File: src/rtl/sprite_sched_pkg.sv
// Shared types and the row-hit helper for the per-scanline sprite scheduler.
// Sprite height is fixed here at 8 rows; the scheduler's SPRITE_H parameter must agree.
package sprite_sched_pkg;

  localparam int SPR_H = 8;
  localparam int RW    = $clog2(SPR_H);

  typedef enum logic [1:0] {
    IDLE  = 2'd0,
    SCAN  = 2'd1,
    FETCH = 2'd2,
    DONE  = 2'd3
  } state_t;

  typedef struct packed {
    logic [3:0]    code;
    logic [RW-1:0] row;
    logic [7:0]    x;
  } cand_t;

  typedef struct packed {
    logic          hit;
    logic [RW-1:0] row;
  } row_hit_t;

  // Row within the sprite for next_line; modulo-512 difference makes lines above y wrap to large values.
  function automatic row_hit_t row_hit(input logic [8:0] next_line, input logic [7:0] y);
    row_hit_t   r;
    logic [8:0] d;
    d     = next_line - {1'b0, y};
    r.hit = (d < 9'(SPR_H));
    r.row = d[RW-1:0];
    return r;
  endfunction

endpackage

File: src/rtl/sprite_line_scheduler.sv
// Hblank sprite scheduler: scans the attribute table for the next line, then loads up to NUM_SLOTS renderers.
// Trigger-to-idle takes NUM_SPRITES+3 cycles with no hits, plus cand_cnt+1 fetch cycles otherwise; no backpressure.
module sprite_line_scheduler
  import sprite_sched_pkg::*;
#(
  parameter int NUM_SPRITES = 16,
  parameter int NUM_SLOTS   = 4,
  parameter int SPRITE_H    = 8,
  parameter int SCAN_HPOS   = 256
) (
  input  logic                             clk,
  input  logic                             reset,
  input  logic [8:0]                       hpos,
  input  logic [8:0]                       vpos,
  output logic [$clog2(NUM_SPRITES)-1:0]   spr_idx,
  input  logic [7:0]                       spr_x,
  input  logic [7:0]                       spr_y,
  input  logic [3:0]                       spr_code,
  output logic [3+$clog2(SPRITE_H):0]      rom_addr,
  input  logic [7:0]                       rom_data,
  output logic [NUM_SLOTS-1:0]             slot_load,
  output logic [7:0]                       slot_x,
  output logic [7:0]                       slot_bits,
  output logic [NUM_SLOTS-1:0]             slot_valid,
  output logic                             busy,
  output logic                             overflow
);

  localparam int IW = $clog2(NUM_SPRITES);
  localparam int CW = $clog2(NUM_SPRITES + 1);
  localparam int KW = $clog2(NUM_SLOTS + 1);
  localparam int SW = $clog2(NUM_SLOTS);

  state_t        state, state_nxt;
  logic [CW-1:0] cnt;
  logic [CW-1:0] cnt_m1;
  logic [KW-1:0] cand_cnt;
  logic [8:0]    next_line;
  cand_t         cand [NUM_SLOTS];

  row_hit_t      hr;
  logic          scan_hit;
  logic          trigger;
  logic [SW-1:0] fidx;
  logic [SW-1:0] pidx;

  assign trigger = (hpos == 9'(SCAN_HPOS));
  assign cnt_m1  = cnt - 1'b1;
  assign fidx    = cnt[SW-1:0];
  assign pidx    = cnt_m1[SW-1:0];
  assign busy    = (state != IDLE);

  always_comb begin
    state_nxt = state;
    spr_idx   = '0;
    rom_addr  = '0;
    slot_load = '0;
    slot_x    = '0;
    slot_bits = '0;
    hr        = row_hit(next_line, spr_y);
    scan_hit  = 1'b0;
    case (state)
      IDLE: begin
        if (trigger) state_nxt = SCAN;
      end
      SCAN: begin
        if (cnt < CW'(NUM_SPRITES)) spr_idx = cnt[IW-1:0];
        // Attribute data lags the address by one cycle, so cnt evaluates entry cnt-1.
        scan_hit = (cnt != '0) && hr.hit;
        if (cnt == CW'(NUM_SPRITES))
          state_nxt = ((cand_cnt != '0) || scan_hit) ? FETCH : DONE;
      end
      FETCH: begin
        if (cnt < CW'(cand_cnt)) rom_addr = {cand[fidx].code, cand[fidx].row};
        if (cnt != '0) begin
          slot_load = NUM_SLOTS'(1) << pidx;
          slot_x    = cand[pidx].x;
          slot_bits = rom_data;
        end
        if (cnt == CW'(cand_cnt)) state_nxt = DONE;
      end
      DONE: begin
        state_nxt = IDLE;
      end
      default: state_nxt = IDLE;
    endcase
  end

  always_ff @(posedge clk) begin
    if (reset) begin
      state      <= IDLE;
      cnt        <= '0;
      cand_cnt   <= '0;
      next_line  <= '0;
      slot_valid <= '0;
      overflow   <= 1'b0;
    end else begin
      state <= state_nxt;
      case (state)
        IDLE: begin
          if (trigger) begin
            next_line <= vpos + 9'd1;
            cnt       <= '0;
            cand_cnt  <= '0;
            overflow  <= 1'b0;
          end
        end
        SCAN: begin
          if (scan_hit) begin
            if (cand_cnt < KW'(NUM_SLOTS)) begin
              cand[cand_cnt[SW-1:0]] <= {spr_code, hr.row, spr_x};
              cand_cnt               <= cand_cnt + 1'b1;
            end else begin
              overflow <= 1'b1;
            end
          end
          cnt <= (cnt == CW'(NUM_SPRITES)) ? '0 : cnt + 1'b1;
        end
        FETCH: begin
          cnt <= (cnt == CW'(cand_cnt)) ? '0 : cnt + 1'b1;
        end
        DONE: begin
          slot_valid <= NUM_SLOTS'((1 << cand_cnt) - 1);
          cnt        <= '0;
        end
        default: cnt <= '0;
      endcase
    end
  end

endmodule

File: config.mk
export PLATFORM = ihp-sg13g2
export DESIGN_NAME = sprite_line_scheduler
export DESIGN_NICKNAME = d
export VERILOG_FILES = /design/src/rtl/sprite_sched_pkg.sv /design/src/rtl/sprite_line_scheduler.sv
export SDC_FILE = /design/constraint.sdc
export NUM_CORES = 1
export LEC_CHECK = 0
export BUFFER_PORTS_ARGS = -buffer_cell sg13g2_buf_2
export CAP_MARGIN = 20
export CORE_ASPECT_RATIO = 2
export CORE_UTILIZATION = 24
export DETAILED_ROUTE_END_ITERATION = 7
export GPL_TIMING_DRIVEN = 1
export PLACE_DENSITY = 0.47
export SKIP_LAST_GASP = 1
export SLEW_MARGIN = 40
export SYNTH_ARGS = -nofsm -noshare
export SYNTH_HDL_FRONTEND = slang
export SYNTH_SLANG_ARGS = --single-unit
File: constraint.sdc
create_clock -name clk -period 1.9 [get_ports clk]
set_input_delay 0.095 -clock clk [delete_from_list [all_inputs] [get_ports clk]]
set_output_delay 0.095 -clock clk [all_outputs]
set_load 0.02 [all_outputs]
==> results.py, run 1 <==
metrics = {
    "worst_setup_path": {
        "critPathLaunchType": "register",
        "reg2reg_depth": 8,
        "crit_slowest_cell": "a221oi_1",
        "cp-end-kind": "register",
        "slowest_delay_ns": 0.27,
        "worstSetupPathType": "register to register",
        "critical_path_depth": 8,
        "crit_chain": "nand2b_2 > a221oi_1 > or3_1 > nand4_1 > a21oi_2 > and4_1 > buf_1 > mux2_1",
        "cp_top_family": "simple AND/OR/NAND/NOR gates",
        "r2r-start": "next_line[1]$_SDFFE_PP0P_",
        "setup.worst_path.end": "cand[2][12]$_DFFE_PP_",
        "reg2reg_to": "cand[2][12]$_DFFE_PP_",
        "startpoint": "next_line[1]$_SDFFE_PP0P_",
        "reg2reg_setup_slack_ns": 0.13,
        "crit_required_ns": 2.08,
        "critPathArrivalTime_ns": 1.95,
        "worst-path-buf-inv": 1,
        "cp_max_fo": 6,
    },
    "die": {
        "rows": 69,
        "die_x_um": 168,
        "tap-cell-count": 0,
        "die_h_um": 300,
        "io_pins": 85,
        "dieArea_mm2": 0.0504,
        "core_mm2": 0.0344,
        "initial_core_util_pct": 24.6,
    },
    "timing": {
        "min_period_ns": 1.77,
        "max_slew_margin_pct": 83.0,
        "setup_viol": 0,
        "setup_slack_ns": 0.132,
        "drv_fanout": 1,
        "finClkSkew_ns": 0.00834,
        "finalHoldViolations": 0,
        "slew_viol_final": 0,
        "rsz0062_at_grt": "no",
        "setup_tns_ns": 0,
        "clock.fmax_mhz": 566,
        "tightestPinTransition_ns": 0.427,
        "period_share_pct": 93.0,
    },
    "grt": {
        "grt_pass1_vias": 3711,
        "antenna_found_initial": 0,
        "grt_max_degree": 17,
        "grt_pass1_wl_um": 26100,
        "track_usage_pct": 4.74,
        "grt_overflow": 0,
    },
    "power_and_ir_drop": {
        "power_frac_clock_pct": 38.7,
        "cellInternalPower_mw": 4.01,
        "leakage_nw": 1540,
        "vdd_ir_drop_max_uv": 11400,
        "p_comb_share_pct": 9.1,
        "power.total_mw": 4.83,
        "switching_share_pct": 17.0,
        "p_seq_share_pct": 52.2,
        "powerDensity_mw_per_mm2": 455,
        "power.switching_mw": 0.820,
    },
    "final_layout": {
        "area_growth_pct": 25.5,
        "final_cell_mix": "91 x buf_2, 86 x dfrbpq_1, 86 x tiehi, 49 x mux2_1, 35 x nor2_1",
        "insertedDiodeCount": 0,
        "final_common_cell": "buf_2",
        "layout.nets": 661,
        "layout-drive-gt1-share_pct": 20.6,
        "final_cells": 621,
    },
    "status": {
        "status": "finished, violations left",
        "violations": "fanout limit",
    },
    "synth": {
        "synth_cell_types": 34,
        "synthesis.instances": 411,
        "synth-seq-cells": 86,
        "yosys_warnings": 1,
        "synth.yosys.seq_area_share_pct": 49.8,
        "syn-cell-area_mm2": 0.00846,
        "avgSynthCellArea_um2": 20.6,
    },
    "route": {
        "wl_um": 16900,
        "post_drt_wl_per_cell_um": 27.2,
        "drc": 0,
        "ant_nets": 0,
        "viasPerCell": 5.39,
        "drtIter0Drc": 93,
        "dr.pass1.iters": 4,
        "vias": 3347,
    },
    "placement": {
        "pre_cts_slack_ns": 0.0956,
        "portBuffers": 84,
        "dp_hpwl_um": 13400,
        "dp.cells": 583,
        "gp_congestion": 0.532,
    },
    "clocking": {
        "cts_tree": "built",
        "cts_max_path_buffers": 2,
        "htree_num_levels": 4,
        "cts_root_buf": "buf_8",
        "clkLatencyLatePin_ns": 0.30,
        "path_clk_slew_ns": 0.03,
        "cts_buffers": 17,
        "clock_sinks": 86,
    },
    "run": {
        "drv_cap": 0,
    },
    "min_path": {
        "hp-class": "input pin to register",
    },
}
[worst min-delay path by stage]
stage / start / to / slack [ns] / cells after the start
5_1_grt: vpos[0] / next_line[0]$_SDFFE_PP0P_ / 0.0002 / 4
4_1_cts: vpos[0] / next_line[0]$_SDFFE_PP0P_ / 0.002 / 4
6_report: vpos[0] / next_line[0]$_SDFFE_PP0P_ / 0.02 / 4
2_1_floorplan: vpos[0] / next_line[0]$_SDFFE_PP0P_ / 0.22 / 3
3_5_place_dp: overflow$_SDFFE_PP0P_ / overflow$_SDFFE_PP0P_ / 0.29 / 2
3_3_place_gp: slot_valid[0]$_SDFFE_PP0P_ / slot_valid[0]$_SDFFE_PP0P_ / 0.28 / 2
[state kept, by name (all words and copies together), names as in the netlist, named ones only]
name        cells
cand           60
cand_cnt        3
cnt             5
next_line       9
overflow        1
slot_valid      4
state           2
[cell type report]
cell class / count / area (um^2)
clock buffer: 17 / 749
clock inverter: 10 / 54.4
fill: 2302 / 23800
inverter: 13 / 70.8
multi-input combinational: 283 / 3730
sequential: 86 / 4210
tie: 86 / 624
timing repair buffer: 126 / 1170
[logic make-up (layout without fill, tap and decap cells)]
family                    count (synthesis)  count (layout)  synth area share [%]
and+or+nand+nor                         143             143                  15.3
DFF                                      86              86                  49.8
muxes                                    79              79                  20.8
AOI/OAI and AO/OA                        46              46                  5.21
buffers and inverters                    41             166                  6.14
xor gates and xnor gates                 15              15                  2.58
other                                     1              86                0.0858
[through the flow]
| stage | util, % | cell area (um^2) | hold WS, ns |
|---|---|---|---|
| 6_report | 30.8 | 10600 | 0.0199 |
| 5_1_grt | 30.8 | 10600 | 0.000246 |
| 2_1_floorplan | - | 9070 | 0.218 |
| 4_1_cts | 30.7 | 10600 | 0.00206 |
| 3_5_place_dp | 27.9 | 9620 | 0.292 |
| 3_3_place_gp | 27.9 | 9620 | 0.282 |
[per-layer routing]
| layer | global-route usage [%] | vias to the layer above | share of wire [%] | wire length [um] |
|---|---|---|---|---|
| Metal5 | 0 | - | 0 | 0 |
| Metal4 | 0 | 0 | 0.48 | 81 |
| Metal3 | 7.19 | 24 | 43 | 7290 |
| Metal2 | 12.4 | 1475 | 56 | 9500 |
| Metal1 | - | 1848 | - | - |
[Yosys cell counts]
cell / n / share of area (%)
o21ai_1: 14 / 1.5
nand4_1: 4 / 0.52
nand2_1: 12 / 1.0
mux4_1: 15 / 6.8
buf_1: 15 / 1.3
nand3b_1: 2 / 0.30
buf_16: 3 / 1.6
buf_2: 1 / 0.11
nand2b_2: 2 / 0.34
nor3_1: 12 / 1.3
nand3_1: 11 / 1.2
a21o_1: 2 / 0.30
nand2b_1: 8 / 0.86
a21oi_2: 1 / 0.17
xnor2_1: 8 / 1.4
nor2_1: 35 / 3.0
mux2_2: 15 / 3.5
or3_1: 4 / 0.60
and4_1: 5 / 0.86
buf_8: 7 / 2.0
and3_1: 2 / 0.30
a221oi_1: 2 / 0.34
or2_1: 1 / 0.11
xor2_1: 7 / 1.2
nor4_1: 4 / 0.52
nor2b_1: 13 / 1.4
buf_4: 2 / 0.34
dfrbpq_1: 86 / 50
mux2_1: 49 / 11
and2_1: 27 / 2.9
tiehi: 1 / 0.086
inv_1: 13 / 0.84
a21oi_1: 27 / 2.9
nor2b_2: 1 / 0.15
[power groups by stage]
stage	combinational (mW)	sequential (mW)	clock, mW
4_1_cts	0.434	2.52	1.91
3_3_place_gp	0.419	2.54	0
3_5_place_dp	0.421	2.55	0
2_1_floorplan	0.338	2.51	0
6_report	0.437	2.52	1.87
5_1_grt	0.476	2.52	1.98
[what timing repair did]
| action | 4_1_cts | 5_1_grt |
|---|---|---|
| gates resized for setup | 0 | 4 |
| hold buffers | 9 | 1 |
| endpoints found under the hold margin | 17 | 2 |
| setup buffers | 0 | 1 |
| setup endpoints to repair | 0 | 31 |
[worst reg2reg max path: stages, from the launching register on]
cell and delay, ns:
dfrbpq_1 0.22, nand2b_2 0.06, a221oi_1 0.27, or3_1 0.17, nand4_1 0.12, a21oi_2 0.15, and4_1 0.22, buf_1 0.22
mux2_1 0.22
Power figures use the tool's default switching activity.
==> run 2, diff against run 1 <==
--- a/config.mk
+++ b/config.mk
@@ -12,7 +12,6 @@
 export DETAILED_ROUTE_END_ITERATION = 7
 export GPL_TIMING_DRIVEN = 1
 export PLACE_DENSITY = 0.47
-export SKIP_LAST_GASP = 1
 export SLEW_MARGIN = 40
 export SYNTH_ARGS = -nofsm -noshare
 export SYNTH_HDL_FRONTEND = slang
==> constraint.sdc (replaced) <==
create_clock -name clk -period 1.9 [get_ports clk]
set_input_delay 0.095 -clock clk [delete_from_list [all_inputs] [get_ports clk]]
set_output_delay 0.095 -clock clk [all_outputs]
set_load 0.1 [all_outputs]
==> results.py, run 2 (synthesized netlist as in run 1, its figures left out) <==
metrics = {
    "status": {
        "status": "finished, violations left",
        "violations": "fanout limit",
    },
    "placement": {
        "pre_cts_slack_ns": 0.147,
        "place_area_mm2": 0.0103,
        "dp_hpwl_um": 13500,
        "gp_congestion": 0.538,
        "portBuffers": 84,
    },
    "final_layout": {
        "insertedDiodeCount": 0,
        "final_cell_mix": "86 x dfrbpq_1, 86 x tiehi, 70 x buf_2, 49 x mux2_1, 35 x nor2_1",
        "layout-drive-gt1-share_pct": 20.9,
        "final_cell_area_mm2": 0.0113,
        "largest_reg_flops": 60,
        "layout.nets": 661,
        "area_growth_pct": 33.6,
        "fill_cells": 2213,
    },
    "clocking": {
        "cts_tree": "built",
        "cts_buffers": 17,
        "htree_num_levels": 4,
        "clkLatencyLatePin_ns": 0.30,
        "cts_root_buf": "buf_8",
        "cts_max_path_buffers": 2,
        "clock_sinks": 86,
        "path_clk_slew_ns": 0.03,
    },
    "timing": {
        "finClkSkew_ns": 0.00627,
        "setup_viol": 0,
        "slew_viol_final": 0,
        "drv_fanout": 1,
        "min_period_ns": 1.77,
        "period_share_pct": 93.1,
        "setup_slack_ns": 0.131,
        "finalHoldViolations": 0,
        "clock.fmax_mhz": 565,
        "setup_tns_ns": 0,
        "max_slew_margin_pct": 83.1,
        "whs_ns": 0.0262,
        "tightestPinTransition_ns": 0.425,
        "rsz0062_at_grt": "no",
    },
    "grt": {
        "track_usage_pct": 4.80,
        "grt_max_degree": 17,
        "grt_overflow": 0,
        "grt_pass1_wl_um": 26100,
        "grt_pass1_vias": 3623,
        "antenna_found_initial": 0,
    },
    "die": {
        "initial_core_util_pct": 24.6,
        "core_mm2": 0.0344,
        "die_h_um": 300,
        "dieArea_mm2": 0.0504,
        "rows": 69,
        "io_pins": 85,
        "die_x_um": 168,
        "tap-cell-count": 0,
    },
    "route": {
        "vias": 3391,
        "post_drt_wl_per_cell_um": 27.9,
        "ant_nets": 0,
        "drc": 0,
        "viasPerCell": 5.46,
        "wl_um": 17300,
        "drtIter0Drc": 100,
        "dr.pass1.iters": 4,
    },
    "min_path": {
        "min_path_cells": 2,
        "hp-class": "input pin to register",
    },
    "power_and_ir_drop": {
        "vdd_ir_drop_max_uv": 8370,
        "power.total_mw": 4.88,
        "leakage_nw": 1530,
        "powerDensity_mw_per_mm2": 432,
    },
    "worst_setup_path": {
        "cp_max_fo": 8,
        "reg2reg_depth": 8,
        "critPathArrivalTime_ns": 1.67,
        "critPathLaunchType": "register",
        "reg2reg_setup_slack_ns": 0.18,
        "worstSetupPathType": "register to output pin",
        "crit_required_ns": 1.80,
        "cp-end-kind": "output pin",
    },
    "run": {
        "drv_cap": 0,
    },
}
==> run 2: where the power goes <==
group | switching (mW) | internal, mW | total, mW
Sequential | 0.0369 | 2.49 | 2.52
Combinational | 0.229 | 0.251 | 0.479
Clock | 0.602 | 1.28 | 1.88
==> run 2: cell type report <==
cell class	instances	area, um^2	share of cell area (%)
tie cells	86	624	5.52
clock buffers	17	749	6.63
clock inverters	10	54.4	0.482
inverters	13	70.8	0.626
flip-flops and latches	86	4210	37.3
repair buffers	126	1850	16.4
multi-input cells	283	3740	33.1
==> run 2: repair_timing <==
item	in CTS	in global routing
setup buffers	0	0
endpoints found under the hold margin	32	3
setup endpoints to repair	0	16
hold buffers	10	2
resized for setup	0	4
==> run 2: critical path: stages (launching register included) <==
cell	delay (ns)
dfrbpq_1	0.19
buf_1	0.18
buf_1	0.39
mux4_1	0.33
and2_1	0.09
buf_2	0.19
==> run 2: stage by stage <==
stage | utilization (%) | cells
floorplan | - | 496
global placement | 29.9 | 582
detailed placement | 29.9 | 582
CTS | 32.7 | 619
global route | 32.8 | 621
finish | 32.8 | 621
==> run 2: per-layer routing <==
layer	track usage, %	wire length, um
Metal5	0	0
Metal4	0	102
Metal3	7.21	7540
Metal2	12.6	9650
==> run 2: final timing paths <==
path                                    from                          to
setup / recovery         cnt[0]$_SDFFE_PP0P_                   slot_x[6]
hold / removal                      spr_x[0]        cand[0][0]$_DFFE_PP_
setup reg to reg   next_line[1]$_SDFFE_PP0P_       cand[3][11]$_DFFE_PP_
hold reg to reg   slot_valid[0]$_SDFFE_PP0P_  slot_valid[0]$_SDFFE_PP0P_
==> run 3, diff against run 2 <==
--- a/config.mk
+++ b/config.mk
@@ -9,9 +9,10 @@
 export CAP_MARGIN = 20
 export CORE_ASPECT_RATIO = 2
 export CORE_UTILIZATION = 24
+export CTS_CLUSTER_DIAMETER = 30
 export DETAILED_ROUTE_END_ITERATION = 7
 export GPL_TIMING_DRIVEN = 1
-export PLACE_DENSITY = 0.47
+export PLACE_DENSITY = 0.52
 export SLEW_MARGIN = 40
 export SYNTH_ARGS = -nofsm -noshare
 export SYNTH_HDL_FRONTEND = slang
==> constraint.sdc (replaced) <==
create_clock -name clk -period 2.1 [get_ports clk]
set_input_delay 0.105 -clock clk [delete_from_list [all_inputs] [get_ports clk]]
set_output_delay 0.105 -clock clk [all_outputs]
set_load 0.1 [all_outputs]
==> results.py, run 3 (synthesized netlist as in run 1, its figures left out) <==
metrics = {
    "min_path": {
        "hp-class": "input pin to register",
        "min_from": "vpos[0]",
        "worstHoldEndpoint": "next_line[0]$_SDFFE_PP0P_",
        "min_path_cells": 4,
    },
    "timing": {
        "clock.fmax_mhz": 538,
        "period_share_pct": 88.5,
        "slew_viol_final": 0,
        "finalHoldViolations": 0,
        "setup_viol": 0,
        "tightestPinTransition_ns": 0.407,
        "finClkSkew_ns": 0.00519,
        "max_slew_margin_pct": 83.8,
        "min_period_ns": 1.86,
        "setup_tns_ns": 0,
        "drv_fanout": 1,
        "rsz0062_at_grt": "no",
    },
    "worst_setup_path": {
        "crit_chain": "nand2b_2 > a221oi_1 > or3_1 > nand4_1 > a21oi_2 > and4_1 > buf_8 > mux2_2",
        "reg2reg_setup_slack_ns": 0.24,
        "slowest_delay_ns": 0.37,
        "worst-path-buf-inv": 1,
        "reg2reg_to": "cand[1][1]$_DFFE_PP_",
        "cp-end-kind": "register",
        "cp_max_fo": 8,
        "critPathArrivalTime_ns": 2.03,
        "worstSetupPathType": "register to register",
        "crit_required_ns": 2.28,
        "crit_slowest_cell": "and4_1",
        "r2r-start": "next_line[1]$_SDFFE_PP0P_",
        "cp_top_family": "simple AND/OR/NAND/NOR gates",
        "critPathLaunchType": "register",
        "reg2reg_depth": 8,
    },
    "clocking": {
        "cts_setup_buffers": 0,
        "cts_tree": "built",
        "cts_root_buf": "buf_8",
        "clock_sinks": 86,
        "htree_num_levels": 4,
        "path_clk_slew_ns": 0.03,
        "clkLatencyLatePin_ns": 0.30,
        "cts_buffers": 17,
        "cts_max_path_buffers": 2,
    },
    "placement": {
        "portBuffers": 84,
        "dp_hpwl_um": 13800,
        "gp_congestion": 0.544,
    },
    "grt": {
        "track_usage_pct": 4.72,
        "antenna_found_initial": 0,
        "grt_pass1_wl_um": 25800,
        "grt_max_degree": 17,
        "grt_pass1_vias": 3565,
        "grt_overflow": 0,
    },
    "final_layout": {
        "fill_cells": 2260,
        "final_cell_mix": "86 x dfrbpq_1, 86 x tiehi, 78 x buf_2, 49 x mux2_1, 35 x nor2_1",
        "layout.nets": 651,
        "area_growth_pct": 27.5,
        "final_core_util_pct": 31.3,
        "insertedDiodeCount": 0,
        "layout-drive-gt1-share_pct": 20.5,
        "largest_reg_flops": 60,
    },
    "route": {
        "drtIter0Drc": 115,
        "drc": 0,
        "route.metal4.wl_um": 196,
        "wl_metal3_um": 6790,
        "vias": 3340,
        "post_drt_wl_per_cell_um": 27.6,
        "wl_um": 16900,
        "viasPerCell": 5.47,
        "ant_nets": 0,
        "metal2_length_um": 9860,
        "dr.pass1.iters": 4,
        "top_layer_used": "Metal5",
    },
    "die": {
        "dieArea_mm2": 0.0504,
        "rows": 69,
        "tap-cell-count": 0,
        "die_h_um": 300,
        "io_pins": 85,
        "die_x_um": 168,
        "initial_core_util_pct": 24.6,
        "core_mm2": 0.0344,
    },
    "status": {
        "status": "finished, violations left",
        "violations": "fanout limit",
    },
    "power_and_ir_drop": {
        "power.total_mw": 4.38,
        "leakage_nw": 1540,
        "vdd_ir_drop_max_uv": 6180,
        "powerDensity_mw_per_mm2": 406,
    },
    "run": {
        "drv_cap": 0,
    },
}
run 3: cell count changes in the layout (fill, tap and decap cells not counted):
cell | previous run | this run
nor4_1 | 2 | 4
buf_8 | 6 | 4
nor4_2 | 2 | 0
buf_1 | 22 | 25
buf_16 | 32 | 24
buf_4 | 1 | 0
buf_2 | 70 | 78
dlygate4sd3_1 | 12 | 2
run 3: repair_timing:
action	4_1_cts	5_1_grt
resized for setup	0	0
hold buffers	1	1
hold endpoints to repair	1	1
run 3: layout make-up:
type	instances	area [um^2]	area share, %
clock buffer	17	749	6.95
clock inverter	10	54.4	0.505
inverter	13	70.8	0.656
multi-input combinational	283	3720	34.5
sequential	86	4210	39.1
tie	86	624	5.79
timing repair buffer	116	1360	12.6
run 3: how the worst max path moves through the flow:
stage / startpoint / to / slack (ns) / depth (start not counted)
detailed placement: next_line[1]$_SDFFE_PP0P_ / cand[1][1]$_DFFE_PP_ / 0.21 / 8
finish: next_line[1]$_SDFFE_PP0P_ / cand[1][1]$_DFFE_PP_ / 0.24 / 8
global route: cnt[2]$_SDFFE_PP0P_ / slot_x[0] / 0.002 / 7
floorplan: cnt[0]$_SDFFE_PP0P_ / slot_load[3] / 0.16 / 3
CTS: next_line[1]$_SDFFE_PP0P_ / cand[1][1]$_DFFE_PP_ / 0.18 / 8
global placement: spr_y[1] / cand[1][3]$_DFFE_PP_ / 0.27 / 9
run 3: worst min-delay path, cell delays in order:
cell	delay [ns]
buf_2	0.07
nor2_1	0.04
a21oi_1	0.04
nor2_1	0.03
run 3: stage by stage:
| step | hold slack, ns | std cells | setup WS (ns) | cell area, um^2 |
|---|---|---|---|---|
| after global routing | 0.00259 | 611 | 0.00166 | 10800 |
| after global placement | 0.278 | 582 | 0.266 | 9950 |
| after CTS | 0.00430 | 610 | 0.181 | 10800 |
| final | 0.0289 | 611 | 0.242 | 10800 |
| after detailed placement | 0.277 | 582 | 0.208 | 9950 |
| after floorplan | 0.228 | 496 | 0.157 | 9070 |
run 3: routing by layer:
layer	vias to the layer above	global-route usage, %
Metal3	45	6.77
Metal5	-	0
Metal2	1460	12.8
Metal1	1833	-
Metal4	2	0
run 3: power breakdown:
| part | switching (mW) | total, mW | internal (mW) |
|---|---|---|---|
| Clock | 0.530 | 1.69 | 1.15 |
| Sequential | 0.0327 | 2.28 | 2.25 |
| Combinational | 0.201 | 0.415 | 0.214 |
